===== src/rtl/my_div_pkg.sv =====
// Shared types and constants for the signed iterative divider.
package my_div_pkg;

    localparam int DEFAULT_WIDTH = 32;

    typedef enum logic [1:0] {
        IDLE = 2'd0,
        ITER = 2'd1,
        FIX  = 2'd2,
        DONE = 2'd3
    } state_t;

endpackage


===== src/rtl/my_div_step.sv =====
// One non-restoring step: adds or subtracts the zero-extended divisor
// from a WIDTH+1-bit partial remainder.
module div_step #(
    parameter int WIDTH = 32
) (
    input  logic [WIDTH:0]   rem,
    input  logic [WIDTH-1:0] divisor,
    input  logic             sub,
    output logic [WIDTH:0]   rem_next,
    output logic             q_bit
);

    logic [WIDTH:0] d_ext;
    logic [WIDTH:0] operand;

    assign d_ext    = {1'b0, divisor};
    // Subtraction is invert-plus-one, with the +1 fed as the carry-in term.
    assign operand  = sub ? ~d_ext : d_ext;
    assign rem_next = rem + operand + {{WIDTH{1'b0}}, sub};
    assign q_bit    = ~rem_next[WIDTH];

endmodule


===== src/rtl/my_div.sv =====
// Signed WIDTH-bit divider: magnitudes go through WIDTH non-restoring
// steps, then a fix-up cycle restores the remainder and applies signs.
module my_div
    import my_div_pkg::*;
#(
    parameter int WIDTH = DEFAULT_WIDTH
) (
    input  logic             clock,
    input  logic             reset,
    input  logic             start,
    input  logic [WIDTH-1:0] dividend,
    input  logic [WIDTH-1:0] divisor,
    output logic [WIDTH-1:0] quotient,
    output logic [WIDTH-1:0] remainder,
    output logic             busy,
    output logic             done,
    output logic             dbz,
    output logic             ovf,
    output logic [1:0]       dbg_state
);

    localparam int CW = $clog2(WIDTH) + 1;
    localparam logic [CW-1:0]    CNT_LAST = CW'(WIDTH - 1);
    localparam logic [CW-1:0]    CNT_ONE  = CW'(1);
    localparam logic [WIDTH-1:0] ONE      = WIDTH'(1);
    localparam logic [WIDTH-1:0] MIN_VAL  = {1'b1, {(WIDTH-1){1'b0}}};

    state_t           state;
    logic [CW-1:0]    cnt;
    logic [WIDTH:0]   p;
    logic [WIDTH-1:0] q;
    logic [WIDTH-1:0] b;
    logic             sign_n;
    logic             sign_q;
    logic             ovf_pend;

    logic [WIDTH:0]   step_rem_in;
    logic             step_sub;
    logic [WIDTH:0]   step_rem;
    logic             step_q;
    logic [WIDTH-1:0] r_mag;

    function automatic logic [WIDTH-1:0] neg(input logic [WIDTH-1:0] x);
        neg = ~x + ONE;
    endfunction

    function automatic logic [WIDTH-1:0] mag(input logic [WIDTH-1:0] x);
        mag = x[WIDTH-1] ? neg(x) : x;
    endfunction

    // The same adder performs the final add-back of the divisor in FIX.
    assign step_rem_in = (state == FIX) ? p : {p[WIDTH-1:0], q[WIDTH-1]};
    assign step_sub    = (state == FIX) ? 1'b0 : ~p[WIDTH];
    assign r_mag       = p[WIDTH] ? step_rem[WIDTH-1:0] : p[WIDTH-1:0];
    assign dbg_state   = state;

    div_step #(.WIDTH(WIDTH)) u_step (
        .rem      (step_rem_in),
        .divisor  (b),
        .sub      (step_sub),
        .rem_next (step_rem),
        .q_bit    (step_q)
    );

    always_ff @(posedge clock or posedge reset) begin
        if (reset) begin
            state     <= IDLE;
            cnt       <= '0;
            p         <= '0;
            q         <= '0;
            b         <= '0;
            sign_n    <= 1'b0;
            sign_q    <= 1'b0;
            ovf_pend  <= 1'b0;
            quotient  <= '0;
            remainder <= '0;
            busy      <= 1'b0;
            done      <= 1'b0;
            dbz       <= 1'b0;
            ovf       <= 1'b0;
        end else begin
            done <= 1'b0;
            case (state)
                IDLE: begin
                    if (start) begin
                        cnt      <= '0;
                        p        <= '0;
                        q        <= mag(dividend);
                        b        <= mag(divisor);
                        sign_n   <= dividend[WIDTH-1];
                        sign_q   <= dividend[WIDTH-1] ^ divisor[WIDTH-1];
                        ovf_pend <= (dividend == MIN_VAL) && (divisor == '1);
                        dbz      <= 1'b0;
                        ovf      <= 1'b0;
                        busy     <= 1'b1;
                        if (divisor == '0) begin
                            dbz       <= 1'b1;
                            quotient  <= '0;
                            remainder <= '0;
                            state     <= DONE;
                        end else begin
                            state <= ITER;
                        end
                    end
                end
                ITER: begin
                    p   <= step_rem;
                    q   <= {q[WIDTH-2:0], step_q};
                    cnt <= cnt + CNT_ONE;
                    if (cnt == CNT_LAST) begin
                        state <= FIX;
                    end
                end
                FIX: begin
                    quotient  <= sign_q ? neg(q) : q;
                    remainder <= sign_n ? neg(r_mag) : r_mag;
                    ovf       <= ovf_pend;
                    state     <= DONE;
                end
                DONE: begin
                    done  <= 1'b1;
                    busy  <= 1'b0;
                    state <= IDLE;
                end
                default: state <= IDLE;
            endcase
        end
    end

endmodule


===== config.mk =====
export PLATFORM = ihp-sg13g2
export DESIGN_NAME = my_div
export DESIGN_NICKNAME = d
export VERILOG_FILES = /design/src/rtl/my_div_pkg.sv /design/src/rtl/my_div_step.sv /design/src/rtl/my_div.sv
export SDC_FILE = /design/constraint.sdc
export NUM_CORES = 1
export LEC_CHECK = 0
export CAP_MARGIN = 20
export CORE_ASPECT_RATIO = 0.75
export CORE_MARGIN = 25
export CORE_UTILIZATION = 35
export DETAILED_ROUTE_END_ITERATION = 12
export DONT_BUFFER_PORTS = 1
export GPL_TIMING_DRIVEN = 1
export PLACE_DENSITY = 0.55
export SKIP_LAST_GASP = 1
export SLEW_MARGIN = 25
export SYNTH_ARGS = -nofsm -noshare
export SYNTH_HDL_FRONTEND = slang
export SYNTH_SLANG_ARGS = --single-unit

===== constraint.sdc =====
create_clock -name clock -period 3.26 [get_ports clock]
set_input_delay 0.326 -clock clock [delete_from_list [all_inputs] [get_ports clock]]
set_output_delay 0.326 -clock clock [all_outputs]
set_load 0.05 [all_outputs]

# Word level (Yosys, flattened, before mapping)
# Cells that the tools add are included.
[word_totals]
output_inout_bits = 70
ff_bits = 176
[classes]
n_bitwise = 8
addsub = 7
eq_ne = 9
muxes = 28
reduce_logical = 12
[ops]
columns = ["operator", "n"]
rows = [
  ["2-to-1 mux 32 bit", 8],
  ["case mux 32 bit (2 select lines)", 3],
  ["adder 32 x 1 -> 32 bit (second input constant)", 4],
  ["NOT 32 bit", 4],
  ["2-to-1 mux 33 bit", 3],
  ["case mux 33 bit (2 select lines)", 1],
  ["== test 32 bit (second input constant)", 2],
  ["adder 33 x 1 -> 33 bit", 1],
  ["adder 33 bit", 1],
  ["NOT 32 -> 33 bit", 1],
  ["zero test 32 bit", 1],
  ["case mux 6 bit (2 select lines)", 1],
  ["AND reduction 2 bit", 5],
  ["case mux 2 bit (4 select lines)", 1],
  ["adder 6 x 1 -> 6 bit (second input constant)", 1],
  ["== test 6 x 5 -> 1 bit (second input constant)", 1],
  ["2-to-1 mux 2 bit", 3],
  ["2-to-1 mux 6 bit", 1],
  ["inequality test 2 bit (second input constant)", 3],
  ["nonzero test 2 bit", 3],
  ["2-to-1 mux 1 bit", 5],
  ["== test 2 bit (second input constant)", 2],
  ["case mux 1 bit (2 select lines)", 2],
  ["AND reduction 3 bit", 1],
  ["5 further kinds", 6],
]

# Depth between registers and ports, before layout
# Gate-level depths: netlist of the first run.
[depth]
ltp_word = 10
mapped_depth = 24

# Cells and area by module
# From an unflattened synthesis of the first run, not the netlist that was laid out.
[hier_totals]
hier_cells = 1820
hier_area_um2 = 25150.3
[by_module_without_submodules]
columns = ["module", "n_inst", "seq_area_each_um2", "cells_per_inst", "area_each_um2"]
rows = [
  ["my_div", 1, 8622.0, 1209, 19007.8],
  ["div_step", 1, 0.0, 611, 6142.5],
]

# Least setup slack after synthesis of the first run
# Ideal clock, no wire load.
[synth_timing]
kind = "register to register"
startpoint = "reg state[1] (netlist: dbg_state[1])"
endpoint = "reg remainder[31]"
path_stages_with_launch = 23
slack_ps = 329
t_required_ps = 3134
t_arrival_ps = 2805
cell_sequence = "dfrbpq_1 buf_8 nor2b_2 buf_8 mux2_1 buf_2 nor3_1 nor3_1 a221oi_1 buf_2 nor3_1 or4_1 buf_8 buf_16 and2_1 a221oi_1 and2_1 and4_1 buf_2 nand4_1 o21ai_1 xnor2_1 o21ai_1"
[synth_via]
elab_chain_cells = 10
word_cells_on_any_way = 16
[synth_rtl]
columns = ["element", "line", "text"]
rows = [
  ["start, declared", "my_div.sv:28", "state_t state;"],
  ["start signal, assigned", "my_div.sv:67", "state <= IDLE;"],
  ["start signal, assigned", "my_div.sv:100", "state <= DONE;"],
  ["start signal, assigned", "my_div.sv:102", "state <= ITER;"],
  ["== test 2 bit", "my_div.sv:52, my_div.sv:53, my_div.sv:83", ""],
  ["2-to-1 mux 1 bit", "my_div.sv:53", "assign step_sub = (state == FIX) ? 1'b0 : ~p[WIDTH];"],
  ["2-to-1 mux 33 bit", "my_div_step.sv:18", "assign operand = sub ? ~d_ext : d_ext;"],
  ["adder 33 bit", "my_div_step.sv:19", "assign rem_next = rem + operand + {{WIDTH{1'b0}}, sub};"],
  ["adder 33 x 1 -> 33 bit", "my_div_step.sv:19", ""],
  ["2-to-1 mux 32 bit", "my_div.sv:54", "assign r_mag = p[WIDTH] ? step_rem[WIDTH-1:0] : p[WIDTH-1:0];"],
  ["NOT 32 bit", "my_div.sv:44", "neg = ~x + ONE;"],
  ["adder 32 x 1 -> 32 bit", "my_div.sv:44", ""],
  ["2-to-1 mux 32 bit", "my_div.sv:116", "remainder <= sign_n ? neg(r_mag) : r_mag;"],
  ["case mux 32 bit (2 select lines)", "my_div.sv:83", "case (state)"],
  ["end signal, assigned", "my_div.sv:116", ""],
  ["end, declared", "my_div.sv:14", "output logic [WIDTH-1:0] remainder,"],
]
# Several ways; a longest one is shown, not always the timed one.
# A chain may end at the register's enable or synchronous reset.

# Worst setup path in the final report of the first run
# Same ends and word-level chain as after synthesis.

==> run summary, run 1 <==
Max transition margin: 80.9%
worst clock skew: 7.12 ps
crit path capture type: flip-flop
unrepaired setup endpoints after global routing: true
synth top area cells: sg13g2_dfrbpq_1 31%, sg13g2_xnor2_1 7.7%, sg13g2_o21ai_1 6.6%
total of warnings raised by yosys: 1
number of max-fanout violations in the final report: 1
CP Cell Sequence: nor2b_2, buf_2, buf_1, mux2_1, a21oi_2, a221oi_1, buf_2, buf_1, buf_1, or3_1, buf_1, a21oi_2, o21ai_1, a221oi_1, nand4_1, nor3_2, buf_8, and4_2, nand4_1, o21ai_1, xnor2_1, o21ai_1
Setup-failing EPs final: 0
critical-path maximum fanout: 5
Detailed Routing Iterations Pass 1: 5
combinational share of power: 55.2%
area delta synth->final: 7.47%
Tightest Hold Check Type: in2reg
via count: 14100
Slowest-stage cell, CP: sg13g2_a221oi_1
cell count after placement: 2054
Mapped Area: 0.0277 mm^2
Worst Tran Pin Value: 480 ps
final cell count without fillers: 2150
cell internal power dissipation: 10.6 mW
Total Power Consumption: 17.5 mW
Total Routed Length: 65700 um
Psw: 6.95 mW
Cell Pwr Density: 588 mW/mm^2
initial antenna violation count: 0
primary flip-flop cell chosen by synthesis mapping: sg13g2_dfrbpq_1
Final Critical Period: 3050 ps
gate count of the mapped netlist: 2026
cell type contributing the most total cell area after synthesis: sg13g2_dfrbpq_1
grt total ovfl: 0
kind of start point of the critical path: flip-flop
post-DR wirelength/cell: 30.6 um
number of global-route vias before repair: 14000
H-Tree Depth: 5
CTS tree: built
I/O pins: 137
global placer's final weighted congestion: 0.477
post-route clock period utilization: 93.5%
library cells used by synthesis: 39
Final Max Tran Viols: 0
Switching Share: 39.7%
crit path DAT: 3220 ps
number of clock sinks: 176
via count normalized by instance count: 6.53
largest net degree at the start of global routing: 35
peak clock frequency supported by timing: 328 MHz
power share of the sequential group: 27.2%
Num CTS Buffers: 49
flop and latch count out of synthesis: 176
net count reported at finish: 2203
die area: 0.110 mm^2
static leakage: 3190 nW
delay-heaviest family, CP: simple AND/OR/NAND/NOR gates
filler instances: 5058
Max clock buf depth: 3
clock-pin transition on the worst setup and hold timing paths: 20 ps
part of the Yosys area used for sequential elements: 31.1%
later-pin clock latency in the skew report: 300 ps
failing checks: max-fanout violations
WP data required: 3430 ps
Die X-Extent: 375 um
minimum setup slack in the final design: 211 ps
crit-path most repeated cell: sg13g2_buf_1
number of buffers and inverters on the critical path: 7
number of input and output port buffers inserted: 0
Setup WS pre-CTS: -23.4 ps
total half-perimeter wirelength after legalization and detailed placement: 53100 um
number of diodes added for antenna fixing: 0
mean instance size in the synthesized netlist: 13.7 um^2
hold violation total from the final report: 0
share of post-route cells with drive strength above 1: 6.93%
relative contribution of the clock network to total power: 17.7%
height of the chip: 294 um
largest vdd supply drop: 11500 uV
Synth Net Count: 2093
core region area: 0.0785 mm^2
first-pass GRT wire length: 98600 um
initial detailed-routing violation count: 779
total number of placement rows: 64
global routing usage summed across all routing layers: 7.57%
cell at the root of the clock tree: sg13g2_buf_16
count of hold buffers inserted by post-cts repair: 0
share of the core filled with cells: 38.0%
starting density of the core: 35.3%
status: finished with violations
share of the synthesized area in the top cell type: 31.1%
kind of critical path: reg2reg
worst stage delay on the critical path: 240 ps
number of nets with antenna violations after detailed routing: 0
Residual DRC: 0
n_taps: 0
number of maximum-capacitance violations: 0
Setup TNS Final: 0 ps
-- worst paths after layout --
kind	startpoint	cells after the start	to	slack (ps)
min reg2reg	q[7]	2	q[7]	280
min in group asynchronous	reset	2	ovf	380
max in group asynchronous	reset	5	quotient[29]	2120
max reg2reg	dbg_state[1]	22	remainder[31]	210
max	dbg_state[1]	22	remainder[31]	210
min	dividend[31]	2	sign_n	140
-- cell families (layout without fill, tap and decap cells) --
| family | count (synthesis) | count (layout) | share of synthesized area, % |
|---|---|---|---|
| AND/OR/NAND/NOR | 618 | 618 | 20.0 |
| multiplexers | 70 | 70 | 4.58 |
| XOR/XNOR | 234 | 234 | 12.3 |
| buffers and inverters | 422 | 546 | 13.4 |
| flip-flops | 176 | 176 | 31.1 |
| AO/OA/AOI/OAI | 506 | 506 | 18.7 |
-- synthesized netlist by cell type, types with 34 or more instances --
library cell / number
sg13g2_buf_4: 34
sg13g2_o21ai_1: 201
sg13g2_xor2_1: 87
sg13g2_nand2b_1: 38
sg13g2_buf_2: 34
sg13g2_nand3_1: 35
sg13g2_and2_1: 40
sg13g2_nand2_1: 206
sg13g2_nor2_1: 99
sg13g2_inv_1: 155
sg13g2_a22oi_1: 121
sg13g2_buf_1: 169
sg13g2_xnor2_1: 147
sg13g2_nor3_1: 45
sg13g2_dfrbpq_1: 176
sg13g2_a21oi_1: 109
sg13g2_a221oi_1: 43
sg13g2_mux2_1: 70
-- through the flow --
stage | area, um^2 | hold slack, ps
after floorplan | 27700 | 263
after global placement | 27100 | 273
after detailed placement | 27100 | 278
after CTS | 29400 | 129
after global routing | 29800 | 132
final | 29800 | 138
-- power by group through the flow --
| stage | clock [mW] | combinational, mW | sequential (mW) |
|---|---|---|---|
| 4_1_cts | 3.11 | 9.29 | 4.76 |
| 3_5_place_dp | 0 | 9.26 | 4.77 |
| 2_1_floorplan | 0 | 7.61 | 4.23 |
| 6_report | 3.09 | 9.66 | 4.76 |
| 5_1_grt | 3.22 | 10.6 | 4.84 |
| 3_3_place_gp | 0 | 9.12 | 4.77 |
-- registers in the layout, indices dropped and copies added (netlist names) --
signal	count
q	32
ovf_pend	1
sign_n	1
dbg_state	2
remainder	32
done	1
b	32
busy	1
p	33
dbz	1
cnt	6
ovf	1
quotient	32
sign_q	1
-- layout make-up --
type	count	area (um^2)	area share (%)
Multi-Input combinational cell	1428	15400	51.8
Sequential cell	176	8620	28.9
Timing Repair Buffer	325	2590	8.68
Clock buffer	49	2220	7.46
Inverter	156	853	2.86
Clock inverter	16	87.1	0.292
-- routing by layer --
metal | GRT usage [%] | up-vias | wire length (um)
Metal5 | 0 | - | 35
Metal4 | 0.263 | 14 | 1990
Metal3 | 12.5 | 264 | 29200
Metal2 | 18.1 | 6602 | 34500
Metal1 | - | 7170 | -
-- cells in the final DEF, fill, tap and decap left out, types with 40 or more instances in the layout --
master           instances
sg13g2_inv_1           170
sg13g2_nand2_1         205
sg13g2_o21ai_1         201
sg13g2_nor3_1           43
sg13g2_buf_1           270
sg13g2_dfrbpq_1        175
sg13g2_and2_1           40
sg13g2_a221oi_1         43
sg13g2_buf_16           49
sg13g2_mux2_1           70
sg13g2_a22oi_1         121
sg13g2_xnor2_1         147
sg13g2_nor2_1           98
sg13g2_xor2_1           87
sg13g2_a21oi_1         109
-- worst register-to-register path: stages (launching register included) --
cell and delay [ps]:
sg13g2_dfrbpq_1 190, sg13g2_nor2b_2 150, sg13g2_buf_2 120, sg13g2_buf_1 70
sg13g2_mux2_1 180, sg13g2_a21oi_2 90, sg13g2_a221oi_1 90, sg13g2_buf_2 100
sg13g2_buf_1 80, sg13g2_buf_1 110, sg13g2_or3_1 180, sg13g2_buf_1 80
sg13g2_a21oi_2 100, sg13g2_o21ai_1 110, sg13g2_a221oi_1 240, sg13g2_nand4_1 170
sg13g2_nor3_2 140, sg13g2_buf_8 110, sg13g2_and4_2 190, sg13g2_nand4_1 110
sg13g2_o21ai_1 140, sg13g2_xnor2_1 120, sg13g2_o21ai_1 60
-- timing repair --
item	CTS	global route
setup buffers	0	32
hold endpoints to repair	0	0
pin swaps	1	30
resized for setup	2	30
cloned	0	0
endpoints found under the setup margin	3	18
Note: power is estimated with default switching activity, not from simulation.
==> run 2, diff against run 1 <==
--- a/config.mk
+++ b/config.mk
@@ -7,12 +7,13 @@
 export LEC_CHECK = 0
 export CAP_MARGIN = 20
 export CORE_ASPECT_RATIO = 0.75
-export CORE_MARGIN = 25
+export CORE_MARGIN = 17
 export CORE_UTILIZATION = 35
 export DETAILED_ROUTE_END_ITERATION = 12
 export DONT_BUFFER_PORTS = 1
 export GPL_TIMING_DRIVEN = 1
-export PLACE_DENSITY = 0.55
+export MAX_ROUTING_LAYER = Metal4
+export PLACE_DENSITY = 0.53
 export SKIP_LAST_GASP = 1
 export SLEW_MARGIN = 25
 export SYNTH_ARGS = -nofsm -noshare
==> constraint.sdc (replaced) <==
create_clock -name clock -period 3.05 [get_ports clock]
set_input_delay 0.305 -clock clock [delete_from_list [all_inputs] [get_ports clock]]
set_output_delay 0.305 -clock clock [all_outputs]
set_load 0.05 [all_outputs]
==> run 2 against run 1 <==
The flow still finishes with violations (max-fanout violations); first-iteration DRC count increased by 1.7%; clock skew increased by 2.5 ps; sequential share of layout area decreased by 0.91 points; fmax increased by 1.4%; global-route usage increased by 4.2 points; final cell count increased by 3.3%; combinational power increased by 13%; die area decreased by 9.5%; core utilization increased by 1.9 points; critical path type unchanged; critical endpoint is now remainder[29]; largest power group unchanged.
==> run summary, run 2 (synthesized netlist as in run 1, its figures left out) <==
CP Cell Sequence: nor2b_2, buf_8, buf_1, buf_1, o21ai_1, a21o_1, a221oi_1, buf_2, buf_8, or3_1, buf_2, a21oi_2, o21ai_1, a221oi_1, buf_2, nand4_1, nor3_2, buf_8, and4_2, nand3b_1, o21ai_1, xnor2_1, o21ai_1
worst-case reg-to-reg path depth: 23 (+4.5%)
initial detailed-routing violation count: 792 (+1.7%)
relative contribution of the clock network to total power: 17.1% (-0.6 points)
number of input and output port buffers inserted: 0 (unchanged)
first-pass GRT wire length: 101000 um (+2.2%)
Detail Route Metal4 WL: 1850 um (-7.4%)
post-route clock period utilization: 98.6% (+5.1 points)
Final Critical Period: 3010 ps (-41.9 ps)
Setup-failing EPs final: 0 (unchanged)
cell internal power dissipation: 11.6 mW (+10%)
number of max-fanout violations in the final report: 1 (unchanged)
Total Routed Length: 67100 um (+2.0%)
Switching Share: 39.6% (-0.13 points)
crit path capture type: flip-flop
power share of the sequential group: 26.2% (-1.0 points)
via count normalized by instance count: 6.46 (-1.1%)
Detailed Routing Iterations Pass 1: 5 (unchanged)
cell count of the worst hold path: 2 (unchanged)
register with the highest flop count: p
Residual DRC: 0 (unchanged)
Setup WS pre-CTS: -75.1 ps (-51.7 ps)
die area: 0.0997 mm^2 (-9.5%)
Worst Tran Pin Value: 493 ps (+13.4 ps)
wire length on Metal2: 34100 um (-1.1%)
Slowest-stage cell, CP: sg13g2_a221oi_1
Total Power Consumption: 19.3 mW (+10%)
worst clock skew: 9.59 ps (+2.47 ps)
commonest cells after routing, fill and taps aside: 321 x sg13g2_buf_1, 202 x sg13g2_nand2_1, 201 x sg13g2_o21ai_1
status: finished with violations
starting density of the core: 35.9% (+0.56 points)
Max transition margin: 80.3% (-0.53 points)
Cell Pwr Density: 626 mW/mm^2 (+6.6%)
number of global-route vias before repair: 14400 (+2.5%)
kind of critical path: reg2reg
number of diodes added for antenna fixing: 0 (unchanged)
failing checks: max-fanout violations
delay-heaviest family, CP: simple AND/OR/NAND/NOR gates
Metal3 routed WL: 31100 um (+6.6%)
total number of placement rows: 63 (-1.6%)
largest net degree at the start of global routing: 35 (unchanged)
share of post-route cells with drive strength above 1: 8.55% (+1.6 points)
Final Max Tran Viols: 0 (unchanged)
Psw: 7.63 mW (+9.7%)
largest vdd supply drop: 17900 uV (+55%)
combinational share of power: 56.6% (+1.4 points)
cell at the root of the clock tree: sg13g2_buf_16
initial antenna violation count: 0 (unchanged)
total half-perimeter wirelength after legalization and detailed placement: 53900 um (+1.5%)
global placer's final weighted congestion: 0.585 (+23%)
Setup TNS Final: 0 ps (unchanged)
grt total ovfl: 0 (unchanged)
final cell count without fillers: 2222 (+3.3%)
kind of start point of the critical path: flip-flop
cell area after placement: 0.0277 mm^2 (+2.1%)
cell count after placement: 2099 (+2.2%)
static leakage: 3070 nW (-4.0%)
Die X-Extent: 359 um (-4.3%)
Tightest Hold Check Type: in2reg
crit-path most repeated cell: sg13g2_o21ai_1
number of maximum-capacitance violations: 0 (unchanged)
net count reported at finish: 2275 (+3.3%)
height of the chip: 278 um (-5.4%)
minimum setup slack in the final design: 43.1 ps (-168 ps)
I/O pins: 137 (unchanged)
unrepaired setup endpoints after global routing: true
cell area after layout: 0.0308 mm^2 (+3.3%)
CP Depth: 23 (+4.5%)
post-DR wirelength/cell: 30.2 um (-1.3%)
number of nets with antenna violations after detailed routing: 0 (unchanged)
Max clock buf depth: 3 (unchanged)
WP data required: 3220 ps (-210 ps)
later-pin clock latency in the skew report: 300 ps (about the same)
CTS tree: built
number of flip-flops in the largest register: 33 (unchanged)
crit path DAT: 3180 ps (-40 ps)
hold violation total from the final report: 0 (unchanged)
number of buffers and inverters on the critical path: 8 (+1)
worst stage delay on the critical path: 230 ps (about the same)
area delta synth->final: 11.0%
core region area: 0.0773 mm^2 (-1.6%)
critical-path maximum fanout: 6 (+1)
number of clock sinks: 176 (unchanged)
clock-pin transition on the worst setup and hold timing paths: 20 ps (about the same)
n_taps: 0 (unchanged)
via count: 14400 (+2.2%)
Num CTS Buffers: 49 (unchanged)
peak clock frequency supported by timing: 333 MHz (+1.4%)
H-Tree Depth: 5 (unchanged)
leading cell type in the layout, fill and taps excluded: sg13g2_buf_1
global routing usage summed across all routing layers: 11.8% (+4.2 points)
## run 2: cell types whose count changed in the layout (fill, tap and decap cells not counted), moves of 6 or more
cell / previous run / this run
sg13g2_buf_2: 38 / 44
sg13g2_buf_1: 270 / 321
sg13g2_buf_8: 4 / 17
sg13g2_nor3_1: 43 / 37
sg13g2_nor3_2: 13 / 19
## run 2: path summary, 6_finish.rpt
path,start,to,slack [ps]
worst max-delay path,dbg_state[1],remainder[29],40
worst min-delay path,dividend[31],sign_n,110
worst max register to register,dbg_state[1],remainder[29],40
worst min register to register,q[7],q[7],280
max in group asynchronous,reset,remainder[10],1890
min in group asynchronous,reset,remainder[28],230
## run 2: repair_timing
action,4_1_cts,5_1_grt
pin swaps,1,52
endpoints found under the setup margin,5,21
hold buffers,0,0
gates resized for setup,5,57
setup buffers,1,57
## run 2: per-layer routing
layer	GRT usage [%]	share of wire (%)
Metal2	20.0	51
Metal3	14.6	46
Metal4	0.0846	2.8
Metal5	-	0
## run 2: power groups by stage
stage | Combinational, mW | Clock (mW) | Sequential, mW
3_3_place_gp | 10.2 | 0 | 5.08
3_5_place_dp | 10.3 | 0 | 5.08
4_1_cts | 10.4 | 3.33 | 5.06
5_1_grt | 12.0 | 3.43 | 5.15
2_1_floorplan | 8.14 | 0 | 4.52
6_report | 10.9 | 3.30 | 5.06
## run 2: metrics by stage
stage	hold slack, ps	utilization (%)
6_report	113	39.8
5_1_grt	109	39.8
4_1_cts	99.1	38.9
3_5_place_dp	279	35.9
3_3_place_gp	277	35.9
2_1_floorplan	263	-
## run 2: final cells by class
class | count | area, um^2
inverter | 156 | 853
clock buffer | 49 | 2220
sequential | 176 | 8630
multi-input combinational | 1428 | 15500
timing repair buffer | 397 | 3440
clock inverter | 16 | 87.1
fill | 4978 | 46500
==> run 3, diff against run 2 <==
--- a/config.mk
+++ b/config.mk
@@ -8,12 +8,12 @@
 export CAP_MARGIN = 20
 export CORE_ASPECT_RATIO = 0.75
 export CORE_MARGIN = 17
-export CORE_UTILIZATION = 35
+export CORE_UTILIZATION = 50
 export DETAILED_ROUTE_END_ITERATION = 12
 export DONT_BUFFER_PORTS = 1
 export GPL_TIMING_DRIVEN = 1
 export MAX_ROUTING_LAYER = Metal4
-export PLACE_DENSITY = 0.53
+export PLACE_DENSITY = 0.7
 export SKIP_LAST_GASP = 1
 export SLEW_MARGIN = 25
 export SYNTH_ARGS = -nofsm -noshare
==> constraint.sdc (replaced) <==
create_clock -name clock -period 3.55 [get_ports clock]
set_input_delay 0.355 -clock clock [delete_from_list [all_inputs] [get_ports clock]]
set_output_delay 0.355 -clock clock [all_outputs]
set_load 0.05 [all_outputs]
==> run 3 against run 2 <==
The run still ends with max-fanout violations unresolved; fmax is 9.8% lower; clock skew is 1.5 ps lower; sequential share of layout area grew 2.7 points; cell area is 8.8% lower; non-clock buffer count decreased by 190; critical path type unchanged.
==> run summary, run 3 (synthesized netlist as in run 1, its figures left out) <==
setup slack of the worst register-to-register path: 220 ps (+170 ps)
number of clock sinks: 176 (unchanged)
global placer's final weighted congestion: 0.648 (+11%)
Worst Tran Pin Value: 440 ps (-53.5 ps)
number of nets with antenna violations after detailed routing: 0 (unchanged)
Final Critical Period: 3330 ps (+328 ps)
Cell Pwr Density: 518 mW/mm^2 (-17%)
Total Power Consumption: 14.5 mW (-25%)
Die X-Extent: 306 um (-15%)
Final Max Tran Viols: 0 (unchanged)
number of max-fanout violations in the final report: 1 (unchanged)
WP data required: 3800 ps (+580 ps)
post-route clock period utilization: 93.9% (-4.6 points)
register with the highest flop count: p
kind of start point of the critical path: flip-flop
Setup WS pre-CTS: 114 ps (+189 ps)
Tightest Hold Check Type: in2reg
cell area after layout: 0.0281 mm^2 (-8.8%)
total number of placement rows: 53 (-16%)
number of input and output port buffers inserted: 0 (unchanged)
status: finished with violations
number of diodes added for antenna fixing: 0 (unchanged)
core region area: 0.0543 mm^2 (-30%)
height of the chip: 238 um (-14%)
commonest cells after routing, fill and taps aside: 206 x sg13g2_nand2_1, 201 x sg13g2_o21ai_1, 187 x sg13g2_buf_1
cell at the root of the clock tree: sg13g2_buf_8
clock-pin transition on the worst setup and hold timing paths: 30 ps (about the same)
hold violation total from the final report: 0 (unchanged)
Residual DRC: 0 (unchanged)
net count reported at finish: 2085 (-8.4%)
via count: 14000 (-2.7%)
total half-perimeter wirelength after legalization and detailed placement: 49200 um (-8.6%)
kind of critical path: reg2reg
H-Tree Depth: 5 (unchanged)
global routing usage summed across all routing layers: 14.8% (+3.0 points)
Num CTS Buffers: 49 (unchanged)
die area: 0.0728 mm^2 (-27%)
Detailed Routing Iterations Pass 1: 5 (unchanged)
worst clock skew: 8.10 ps (-1.49 ps)
initial antenna violation count: 0 (unchanged)
Max transition margin: 82.5% (+2.1 points)
number of global-route vias before repair: 13700 (-4.6%)
count of hold buffers inserted by post-cts repair: 0 (unchanged)
first-pass GRT wire length: 94100 um (-6.7%)
Total Routed Length: 61300 um (-8.6%)
failing checks: max-fanout violations
tightest hold margin: 79.8 ps (-33.7 ps)
Max clock buf depth: 3 (unchanged)
crit path capture type: flip-flop
starting density of the core: 51.0% (+15 points)
area delta synth->final: 1.27%
minimum setup slack in the final design: 215 ps (+172 ps)
unrepaired setup endpoints after global routing: true
crit path DAT: 3580 ps (+400 ps)
Setup-failing EPs final: 0 (unchanged)
leading cell type in the layout, fill and taps excluded: sg13g2_nand2_1
post-DR wirelength/cell: 30.2 um (about the same)
static leakage: 1790 nW (-42%)
cell area after placement: 0.0264 mm^2 (-4.9%)
via count normalized by instance count: 6.87 (+6.4%)
share of post-route cells with drive strength above 1: 5.27% (-3.3 points)
n_taps: 0 (unchanged)
later-pin clock latency in the skew report: 380 ps (+80 ps)
critical-path maximum fanout: 8 (+2)
number of maximum-capacitance violations: 0 (unchanged)
I/O pins: 137 (unchanged)
CTS tree: built
initial detailed-routing violation count: 942 (+19%)
largest vdd supply drop: 24300 uV (+36%)
grt total ovfl: 0 (unchanged)
number of flip-flops in the largest register: 33 (unchanged)
largest net degree at the start of global routing: 35 (unchanged)
peak clock frequency supported by timing: 300 MHz (-9.8%)
[run 3: changes by cell type in the layout (fill, tap and decap cells not counted), sizes merged]
cell	change
buf	-190
[run 3: cell type report]
class / instances / area, um^2
clock buffers: 49 / 1500
clock inverters: 16 / 87.1
fillers: 3161 / 26300
inverters: 156 / 853
multi-input cells: 1428 / 15400
flip-flops and latches: 176 / 8620
repair buffers: 207 / 1610
[run 3: final timing paths]
kind,start,to,cells past startpoint
setup / recovery,dbg_state[0],remainder[23],18
hold / removal,dividend[31],sign_n,2
setup reg to reg,dbg_state[0],remainder[23],18
hold reg to reg,q[7],q[7],2
max in group asynchronous,reset,sign_q,6
min in group asynchronous,reset,remainder[26],2
[run 3: critical path: stages, from the launching register on]
cell,delay (ps)
sg13g2_dfrbpq_1,210
sg13g2_nand2b_2,160
sg13g2_buf_1,200
sg13g2_buf_1,170
sg13g2_mux2_1,190
sg13g2_xnor2_1,190
sg13g2_and2_1,170
sg13g2_nor3_1,280
sg13g2_nand2b_1,160
sg13g2_a221oi_1,90
sg13g2_a221oi_1,190
sg13g2_nand4_1,200
sg13g2_nor3_2,290
sg13g2_nand3_1,160
sg13g2_buf_4,120
sg13g2_nor4_1,150
sg13g2_nand2b_1,110
sg13g2_xnor2_1,100
sg13g2_o21ai_1,60
[run 3: layer usage]
metal	vias up	wire length, um	global-route usage (%)
Metal1	6917	-	-
Metal2	6548	30200	24.9
Metal3	500	28800	18.4
Metal5	-	0	-
Metal4	0	2350	0.0810
[run 3: stage by stage]
stage               std cells  utilization, %  TNS [ps]
finish                   2032            51.7         0
global route             2032            51.7     -11.1
CTS                      2018            51.4         0
detailed placement       1953            48.5         0
global placement         1953            48.5         0
floorplan                2026               -         0
[run 3: power breakdown]
group          internal, mW  switching [mW]
sequential             3.70           0.655
clock                  1.35           0.696
combinational          3.40            4.74
[run 3: repair_timing]
action | CTS | global route
gates resized for setup | 0 | 4
endpoints found under the setup margin | 0 | 12
setup buffers | 0 | 14
